--- src/rtl/fir4_chan_sched.sv ---
// Round-robin scheduler sharing one 4-tap unsigned summing FIR among NCH sample streams.
// Optional macro FIR_SCHED_FLUSH_EN adds flush/flush_chan ports to clear one channel's history.
module fir4_chan_sched #(
    parameter int W = 16,
    parameter int NCH = 4,
    localparam int CW = (NCH > 1) ? $clog2(NCH) : 1
) (
    input  logic              clk,
    input  logic              reset,
    input  logic [NCH-1:0]    in_valid,
    input  logic [NCH*W-1:0]  in_data,
    output logic [NCH-1:0]    in_ready,
    output logic              out_valid,
    input  logic              out_ready,
    output logic [W+1:0]      out_data,
    output logic [CW-1:0]     out_chan
`ifdef FIR_SCHED_FLUSH_EN
    ,
    input  logic              flush,
    input  logic [CW-1:0]     flush_chan
`endif
);

    typedef enum logic [1:0] {IDLE, ADD, HOLD} state_t;

    state_t          state_reg, state_next;
    logic [CW-1:0]   rr_reg;
    logic [CW-1:0]   chan_reg;
    logic [W-1:0]    sample_reg;
    logic [W+1:0]    out_data_reg;
    logic [CW-1:0]   out_chan_reg;
    logic            out_valid_reg;

    logic [W-1:0]    in_words [NCH];
    logic [W-1:0]    h0_all [NCH];
    logic [W-1:0]    h1_all [NCH];
    logic [W-1:0]    h2_all [NCH];

    logic            grant_found;
    logic [CW-1:0]   grant_idx;
    logic [W+1:0]    sum;

    // Per-channel history; only the channel in ADD shifts, a flush overrides the shift.
    for (genvar gi = 0; gi < NCH; gi++) begin : g_chan
        logic [W-1:0] h0_reg, h1_reg, h2_reg;
        logic         flush_hit;
        logic         shift_en;

`ifdef FIR_SCHED_FLUSH_EN
        assign flush_hit = flush && (flush_chan == CW'(gi));
`else
        assign flush_hit = 1'b0;
`endif
        assign shift_en = (state_reg == ADD) && (chan_reg == CW'(gi));

        always_ff @(posedge clk or posedge reset) begin
            if (reset) begin
                h0_reg <= '0;
                h1_reg <= '0;
                h2_reg <= '0;
            end else if (flush_hit) begin
                h0_reg <= '0;
                h1_reg <= '0;
                h2_reg <= '0;
            end else if (shift_en) begin
                h2_reg <= h1_reg;
                h1_reg <= h0_reg;
                h0_reg <= sample_reg;
            end
        end

        assign in_words[gi] = in_data[gi*W +: W];
        assign h0_all[gi]   = h0_reg;
        assign h1_all[gi]   = h1_reg;
        assign h2_all[gi]   = h2_reg;
    end

    // Search starts just after the last winner and wraps.
    always_comb begin
        logic [CW-1:0] cand;
        grant_found = 1'b0;
        grant_idx   = '0;
        cand        = '0;
        for (int i = 1; i <= NCH; i++) begin
            cand = CW'((int'(rr_reg) + i) % NCH);
            if (!grant_found && in_valid[cand]) begin
                grant_found = 1'b1;
                grant_idx   = cand;
            end
        end
    end

    always_comb begin
        in_ready = '0;
        if (state_reg == IDLE && grant_found) begin
            in_ready[grant_idx] = 1'b1;
        end
    end

    assign sum = {2'b00, sample_reg} + {2'b00, h0_all[chan_reg]}
               + {2'b00, h1_all[chan_reg]} + {2'b00, h2_all[chan_reg]};

    always_ff @(posedge clk or posedge reset) begin
        if (reset) begin
            state_reg <= IDLE;
        end else begin
            state_reg <= state_next;
        end
    end

    always_comb begin
        state_next = state_reg;
        case (state_reg)
            IDLE:    if (grant_found) state_next = ADD;
            ADD:     state_next = HOLD;
            HOLD:    if (out_ready) state_next = IDLE;
            default: state_next = IDLE;
        endcase
    end

    always_ff @(posedge clk or posedge reset) begin
        if (reset) begin
            rr_reg        <= CW'(NCH - 1);
            chan_reg      <= '0;
            sample_reg    <= '0;
            out_data_reg  <= '0;
            out_chan_reg  <= '0;
            out_valid_reg <= 1'b0;
        end else begin
            case (state_reg)
                IDLE: begin
                    if (grant_found) begin
                        sample_reg <= in_words[grant_idx];
                        chan_reg   <= grant_idx;
                        rr_reg     <= grant_idx;
                    end
                end
                ADD: begin
                    out_data_reg  <= sum;
                    out_chan_reg  <= chan_reg;
                    out_valid_reg <= 1'b1;
                end
                HOLD: begin
                    if (out_ready) out_valid_reg <= 1'b0;
                end
                default: ;
            endcase
        end
    end

    assign out_valid = out_valid_reg;
    assign out_data  = out_data_reg;
    assign out_chan  = out_chan_reg;

endmodule
--- config.mk ---
export PLATFORM = ihp-sg13g2
export DESIGN_NAME = fir4_chan_sched
export DESIGN_NICKNAME = d
export VERILOG_FILES = /design/src/rtl/fir4_chan_sched.sv
export SDC_FILE = /design/constraint.sdc
export NUM_CORES = 1
export LEC_CHECK = 0
export BUFFER_PORTS_ARGS = -buffer_cell sg13g2_buf_4
export CORE_MARGIN = 20
export CORE_UTILIZATION = 60
export DETAILED_ROUTE_END_ITERATION = 8
export PLACE_DENSITY = 0.82
export SLEW_MARGIN = 0
export SYNTH_ARGS = -nofsm -noshare
export SYNTH_HDL_FRONTEND = slang
export SYNTH_SLANG_ARGS = --single-unit
--- constraint.sdc ---
create_clock -name clk -period 7 [get_ports clk]
set_input_delay 1.05 -clock clk [delete_from_list [all_inputs] [get_ports clk]]
set_output_delay 1.05 -clock clk [all_outputs]
set_load 0.02 [all_outputs]
==> flow_summary.yaml, run 1 <==
synth:
  synth_comb_area_leader: "multiplexers"
  synth_area_um2: 22200
  yosys.area.top_type: "dfrbpq_1"
  synth-seq-cells: 235
  synth_compound_area_share_pct: 5.11
  ys_types: 28
  synthMuxAreaShare_pct: 28.4
  synthCells: 960
  synth_area_leaders: "dfrbpq_1 52%, mux2_1 17%, mux4_1 11%, xnor2_1 5.0%, o21ai_1 2.2%"
  syn_nets: 1031
  yosysSeqAreaShare_pct: 51.8
  synth_ff_type: "dfrbpq_1"
  ys.warnings.count: 1
  synthXorXnorAreaFrac_pct: 5.42
  synth_top_area_share_pct: 51.8
  synthSimpleGateAreaFrac_pct: 6.15
  syn_avg_cell_area_um2: 23.2
global_routing:
  groute.usage.overall_pct: 9.10
  antenna_found_initial: 0
  grt_pass1_vias: 8310
  grt_max_degree: 9
  grt_pass1_wl_um: 58500
  grt_overflow: 0
sta:
  final.setup.tns_ns: 0
  fmax_ghz: 0.285
  layout_min_cycle_time_ns: 3.51
  setup_viol: 0
  slew_violations: 0
  maxSlewHeadroom_pct: 63.1
  worst_pin_slew_ns: 0.924
  hold_viol: 0
  post-route-period-util_pct: 50.1
  rsz0062_at_grt: "false"
  fanout_violations: 0
  fin_skew_ns: 0.00797
detailed_routing:
  route.detailed.drc: 0
  routed_wl_um: 37300
  vias: 7793
  wl_per_cell_um: 33.3
  first_iter_violations: 369
  vias_per_cell: 6.97
  dr.pass1.iters: 4
  metal4_length_um: 1540
  wl_metal3_um: 15600
  ant_nets: 0
  wl_metal2_um: 20100
finish:
  drive_above_1_share_pct: 12.3
  final_cell_mix: "235 x dfrbpq_1, 214 x mux2_1, 95 x buf_4"
  mostFrequentLayoutCell: "dfrbpq_1"
  layout.nets: 1188
  fin_cells: 1118
  area_delta_synth_final_pct: 14.0
  antenna_cells: 0
  fillers: 1452
placed_design:
  dp_hpwl_um: 28300
  gp_congestion: 0.539
  dp.cells: 1076
  io_buffers: 95
die:
  dieHeight_um: 233
  die_w_um: 233
  start_util_pct: 61.3
  std_cell_rows: 50
  dieArea_um2: 54100
  nWellTaps: 0
  core_area_um2: 36300
  ios: 96
critical_path:
  worst-endpoint-required_ns: 7.18
  crit_arrival_ns: 3.69
  cp_max_fo: 8
  critPathKind: "register to register"
  startpoint_type: "register"
  worstSetupEndpointType: "register"
cts:
  cts_setup_buffers: 0
  root_buffer: "buf_8"
  max-clock-path-buffers: 3
  cts_tree: "built"
  cts_resized: 0
  holdBufCountCts: 0
  cts.htree.levels: 3
  cts_buffers: 39
  clk_latency_ns: 0.30
  clock_sinks: 235
  clkTransAtPathRegs_ns: 0.02
job:
  cap_violations: 0
min_path:
  min_path_type: "register to register"
outcome:
  status: "complete, no violations"
final cells by class:
| class | count | area, um2 | share of cell area (%) |
|---|---|---|---|
| Sequential cell | 235 | 11500 | 45.4 |
| Multi-Input combinational cell | 643 | 10000 | 39.6 |
| Timing Repair Buffer | 183 | 2020 | 7.96 |
| Clock buffer | 42 | 1710 | 6.74 |
| Inverter | 15 | 81.6 | 0.322 |
Yosys cell counts (all sizes together), types with 12 or more instances:
master / count
nor2: 59
dfrbpq: 235
nand2: 38
o21ai: 55
inv: 15
xnor2: 76
buf: 67
mux4: 64
a21oi: 40
mux2: 214
nand2b: 12
nor3: 12
critical path, stage by stage (launching register included):
cell	delay [ns]
dfrbpq_1	0.24
buf_1	0.34
buf_1	0.38
mux4_1	0.37
a21oi_1	0.14
nor2_1	0.10
a221oi_1	0.19
nand3_1	0.17
a221oi_1	0.21
o21ai_1	0.23
a221oi_1	0.24
o21ai_1	0.19
o21ai_1	0.14
o21ai_1	0.18
or4_1	0.22
nand3_1	0.04
cells by family (layout without fill, tap and decap cells):
family / after synthesis / in the layout
AOI/OAI and AO/OA: 117 / 117
xor gates and xnor gates: 83 / 83
muxes: 278 / 278
buffers and inverters: 82 / 240
DFF: 235 / 235
and+or+nand+nor: 165 / 165
metal layers:
layer | track usage [%] | up-vias | part of all wire, %
Metal5 | 0 | - | 0
Metal4 | 0.346 | 0 | 4.1
Metal3 | 13.7 | 144 | 42
Metal2 | 23.5 | 3616 | 54
Metal1 | - | 4033 | -
worst paths after layout:
check | start | end | slack, ns | depth (start not counted)
setup / recovery | chan_reg[0] | out_data[16] | 3.49 | 15
hold / removal | out_data[13] | out_data[13] | 0.28 | 2
setup reg to reg | chan_reg[0] | out_data[16] | 3.49 | 15
hold reg to reg | out_data[13] | out_data[13] | 0.28 | 2
max in group asynchronous | reset | out_chan[0] | 4.39 | 8
min in group asynchronous | reset | g_chan[2].h0_reg[8] | 1.11 | 2
stage by stage:
stage / hold WS (ns) / cell area (um2) / worst slack (ns) / util [%]
2_1_floorplan: 0.288 / 22200 / 1.77 / -
3_3_place_gp: 0.274 / 23600 / 3.55 / 65.2
3_5_place_dp: 0.280 / 23600 / 3.48 / 65.2
4_1_cts: 0.287 / 25400 / 3.47 / 69.9
5_1_grt: 0.301 / 25400 / 3.24 / 69.9
6_report: 0.284 / 25400 / 3.49 / 69.9
Power of run 1 is left out: the tool's default activity adds up to more than one toggle a clock period on the data nets, which glitch-free logic cannot reach.
==> run 2, diff against run 1 <==
==> constraint.sdc (replaced) <==
create_clock -name clk -period 3.4 [get_ports clk]
set_input_delay 0.51 -clock clk [delete_from_list [all_inputs] [get_ports clk]]
set_output_delay 0.51 -clock clk [all_outputs]
set_load 0.02 [all_outputs]
==> run 2 against run 1 <==
  * Count of clock-buffer cells in the layout unchanged
  * Critical endpoint unchanged
  * Via count decreased by 0.69%
  * Sequential share of layout area decreased by 0.22 points
  * Register-to-register slack got worse by 3.2 ns
  * Clock skew decreased by 0.0013 ns
  * Global-route usage increased by 0.087 points
  * Worst hold slack got worse by 0.0010 ns
  * First-iteration DRC count increased by 2.4%
==> flow_summary.yaml, run 2 (synthesized netlist as in run 1, its figures left out) <==
sta:
  fmax_ghz: 0.318
  rsz0062_at_grt: "false"
  fanout_violations: 0
  final.setup.tns_ns: 0
  worst_pin_slew_ns: 0.943
  maxSlewHeadroom_pct: 62.4
  fin_skew_ns: 0.00669
  setup_viol: 0
  hold_viol: 0
  slew_violations: 0
  post-route-period-util_pct: 92.4
  layout_min_cycle_time_ns: 3.14
die:
  start_util_pct: 61.3
  nWellTaps: 0
  die_w_um: 233
  dieHeight_um: 233
  std_cell_rows: 50
  dieArea_um2: 54100
  core_area_um2: 36300
  ios: 96
finish:
  fin_cells: 1131
  utilization_pct: 70.2
  mostFrequentLayoutCell: "dfrbpq_1"
  area_delta_synth_final_pct: 14.5
  drive_above_1_share_pct: 12.9
  antenna_cells: 0
  final_cell_mix: "235 x dfrbpq_1, 214 x mux2_1, 97 x buf_4"
  layout.nets: 1201
cts:
  cts_buffers: 39
  cts_setup_buffers: 0
  max-clock-path-buffers: 3
  clock_sinks: 235
  clk_latency_ns: 0.29
  cts_tree: "built"
  cts_resized: 0
  holdBufCountCts: 0
  cts.htree.levels: 3
  clkTransAtPathRegs_ns: 0.02
  root_buffer: "buf_8"
critical_path:
  crit_start: "chan_reg[0]"
  r2r_cells: 15
  crit_cells: 15
  crit_end: "out_data[16]"
  path_cells: "buf_2, buf_1, buf_1, mux4_1, xnor2_1, xnor2_1, xnor2_1, nor2_1, nor4_1, a221oi_1, o21ai_1, o21ai_1, o21ai_1, or4_1, nand3_1"
  r2r_slack_ns: 0.26
  path_buf_inv: 3
  regToRegStartpoint: "chan_reg[0]"
  slowest_stage: "buf_1"
  startpoint_type: "register"
  worst-endpoint-required_ns: 3.57
  critical-path-max-stage-delay_ns: 0.37
  crit_family: "buffers and inverters"
  worstSetupEndpointType: "register"
  cp_max_fo: 8
  critPathKind: "register to register"
  crit_arrival_ns: 3.31
  r2r_end: "out_data[16]"
global_routing:
  grt_overflow: 0
  grt_pass1_vias: 8371
  grt_pass1_wl_um: 59200
  groute.usage.overall_pct: 9.19
  grt_max_degree: 9
  antenna_found_initial: 0
job:
  cap_violations: 0
placed_design:
  io_buffers: 95
  dp_hpwl_um: 28500
  gp_congestion: 0.542
  dp.cells: 1089
detailed_routing:
  vias_per_cell: 6.84
  wl_per_cell_um: 33.3
  ant_nets: 0
  routed_wl_um: 37600
  first_iter_violations: 378
  dr.pass1.iters: 4
  route.detailed.drc: 0
  vias: 7739
outcome:
  status: "complete, no violations"
min_path:
  min_path_type: "register to register"
## run 2: worst min-delay path by stage
stage	from	end	slack, ns	cells after the start
5_1_grt	out_data[6]	out_data[6]	0.30	2
4_1_cts	out_data[1]	out_data[1]	0.29	2
6_report	out_data[1]	out_data[1]	0.28	2
2_1_floorplan	state_reg[0]	out_valid	0.29	2
3_5_place_dp	out_data[1]	out_data[1]	0.28	2
3_3_place_gp	out_data[6]	out_data[6]	0.28	2
## run 2: cell type report
| cell class | instances | area [um2] |
|---|---|---|
| clock buffers | 42 | 1710 |
| multi-input cells | 643 | 10000 |
| repair buffers | 196 | 2140 |
| fillers | 1517 | 10800 |
| inverters | 15 | 83.5 |
| flip-flops and latches | 235 | 11500 |
## run 2: routing by layer
| metal | routed length, um | GRT usage [%] | up-vias |
|---|---|---|---|
| Metal1 | - | - | 4051 |
| Metal2 | 20300 | 22.8 | 3532 |
| Metal3 | 16300 | 14.5 | 156 |
| Metal4 | 1070 | 0.386 | 0 |
| Metal5 | 0 | 0 | - |
## run 2: worst min-delay path, stage by stage (launching register included)
cell	delay (ns)
dfrbpq_1	0.18
nand2_1	0.04
o21ai_1	0.04
## run 2: metrics by stage
stage | hold WS (ns) | cell area [um2] | worst slack, ns
6_report | 0.283 | 25500 | 0.260
3_5_place_dp | 0.280 | 23800 | 0.322
5_1_grt | 0.298 | 25500 | 0.00208
3_3_place_gp | 0.277 | 23800 | 0.440
2_1_floorplan | 0.288 | 22200 | 0.669
4_1_cts | 0.288 | 25500 | 0.290
Power of run 2 is left out for the same reason.
==> run 3, diff against run 2 <==
--- a/config.mk
+++ b/config.mk
@@ -7,9 +7,9 @@
 export LEC_CHECK = 0
 export BUFFER_PORTS_ARGS = -buffer_cell sg13g2_buf_4
 export CORE_MARGIN = 20
-export CORE_UTILIZATION = 60
+export CORE_UTILIZATION = 54
 export DETAILED_ROUTE_END_ITERATION = 8
-export PLACE_DENSITY = 0.82
+export PLACE_DENSITY = 0.78
 export SLEW_MARGIN = 0
 export SYNTH_ARGS = -nofsm -noshare
 export SYNTH_HDL_FRONTEND = slang
==> constraint.sdc (replaced) <==
create_clock -name clk -period 2.87 [get_ports clk]
set_input_delay 0.4305 -clock clk [delete_from_list [all_inputs] [get_ports clk]]
set_output_delay 0.4305 -clock clk [all_outputs]
set_load 0.02 [all_outputs]
==> run 3 against run 2 <==
  * Die area is 9.2% higher
  * Count of clock-buffer cells in the layout stayed put
  * Sequential share of layout area is 0.75 points lower
  * Worst hold slack better by 0.0011 ns
  * Register-to-register slack worse by 0.06 ns
  * Via count is 2.8% higher
  * Fmax is 18% higher
  * First-iteration DRC count is 3.2% lower
  * Critical path depth is 5 higher
  * Utilization is 5.1 points lower
  * Global-route usage is 0.65 points lower
  * Critical endpoint is now out_data[17]
==> flow_summary.yaml, run 3 (synthesized netlist as in run 1, its figures left out) <==
cts:
  clk_latency_ns: 0.29
  cts_buffers: 39
  clock_sinks: 235
  cts.htree.levels: 3
  holdBufCountCts: 0
  cts_tree: "built"
  root_buffer: "buf_8"
  max-clock-path-buffers: 3
  clkTransAtPathRegs_ns: 0.03
sta:
  layout_min_cycle_time_ns: 2.67
  post-route-period-util_pct: 92.9
  fmax_ghz: 0.375
  hold_viol: 0
  fanout_violations: 0
  fin_skew_ns: 0.00664
  setup_viol: 0
  slew_violations: 0
  worst_pin_slew_ns: 0.527
  maxSlewHeadroom_pct: 79.0
finish:
  area.sequential_um2: 11500
  antenna_cells: 0
  mostFrequentLayoutCell: "dfrbpq_1"
  area_delta_synth_final_pct: 16.5
  drive_above_1_share_pct: 13.9
  fin_cells: 1171
  multi_input_area_um2: 10000
  fillers: 1760
  layout.nets: 1241
  final_cell_mix: "233 x dfrbpq_1, 214 x mux2_1, 120 x buf_1"
critical_path:
  regToRegStartpoint: "chan_reg[0]"
  crit_start: "chan_reg[0]"
  critPathKind: "register to register"
  worstSetupEndpointType: "register"
  startpoint_type: "register"
  crit_arrival_ns: 2.83
  cp_max_fo: 8
  worst-endpoint-required_ns: 3.03
die:
  dieHeight_um: 243
  std_cell_rows: 52
  dieArea_um2: 59000
  start_util_pct: 55.9
  core_area_um2: 39800
  die_w_um: 243
  nWellTaps: 0
  ios: 96
min_path:
  min_path_type: "register to register"
  worstHoldStart: "out_data[9]"
placed_design:
  io_buffers: 95
  dp_hpwl_um: 29600
  dp.cells: 1111
  gp_congestion: 0.509
global_routing:
  antenna_found_initial: 0
  grt_pass1_vias: 8411
  grt_overflow: 0
  grt_max_degree: 9
  groute.usage.overall_pct: 8.54
  grt_pass1_wl_um: 59600
detailed_routing:
  vias: 7956
  route.detailed.drc: 0
  first_iter_violations: 366
  dr.pass1.iters: 5
  routed_wl_um: 38200
  ant_nets: 0
  wl_per_cell_um: 32.7
  vias_per_cell: 6.79
outcome:
  status: "complete, no violations"
job:
  cap_violations: 0
[run 3: critical path: stages, from the launching register on]
cell and delay [ns]:
dfrbpq_2 0.20, buf_8 0.10, buf_8 0.09, buf_16 0.08, mux4_1 0.25, buf_1 0.08, nor2_1 0.07, nor2_1 0.08
xnor2_1 0.12, xnor2_1 0.13, buf_4 0.10, a221oi_1 0.15, o21ai_1 0.08, buf_2 0.11, a221oi_1 0.19, o21ai_1 0.18
o21ai_1 0.14, o21ai_1 0.14, buf_1 0.10, o21ai_1 0.08, nand3_1 0.08
[run 3: metal layers]
layer	up-vias	track usage (%)	routed length, um
Metal5	-	0	0
Metal4	0	0.0666	833
Metal1	4164	-	-
Metal2	3646	21.2	20700
Metal3	146	13.7	16700
[run 3: final cells by class]
cell class / count / share of cell area, %
timing repair buffer: 236 / 9.89
inverter: 15 / 0.322
multi-input combinational: 643 / 38.8
sequential: 235 / 44.4
clock buffer: 42 / 6.60
[run 3: through the flow]
stage	cell area (um2)	setup TNS, ns	utilization, %	setup WS, ns	hold WS, ns
floorplan	22200	0	-	0.218	0.288
global placement	24000	0	60.3	0.0991	0.274
detailed placement	24000	0	60.3	0.0383	0.279
CTS	25700	0	64.6	0.0235	0.286
global route	25900	-0.0297	65.1	-0.0198	0.280
finish	25900	0	65.1	0.203	0.284
[run 3: worst paths after layout]
path                                              to  slack (ns)  cells past startpoint
worst max-delay path                    out_data[17]        0.20                     20
worst min-delay path                     out_data[9]        0.28                      2
worst max register to register          out_data[17]        0.20                     20
worst min register to register           out_data[9]        0.28                      2
max in group asynchronous        g_chan[3].h0_reg[4]        1.50                      6
min in group asynchronous       g_chan[1].h2_reg[12]        0.52                      3
[run 3: what timing repair did]
item / in CTS / in global routing
endpoints found under the hold margin: 0 / 0
setup buffers: 0 / 18
resized for setup: 0 / 11
setup endpoints to repair: 0 / 5
Power of run 3 is left out for the same reason.
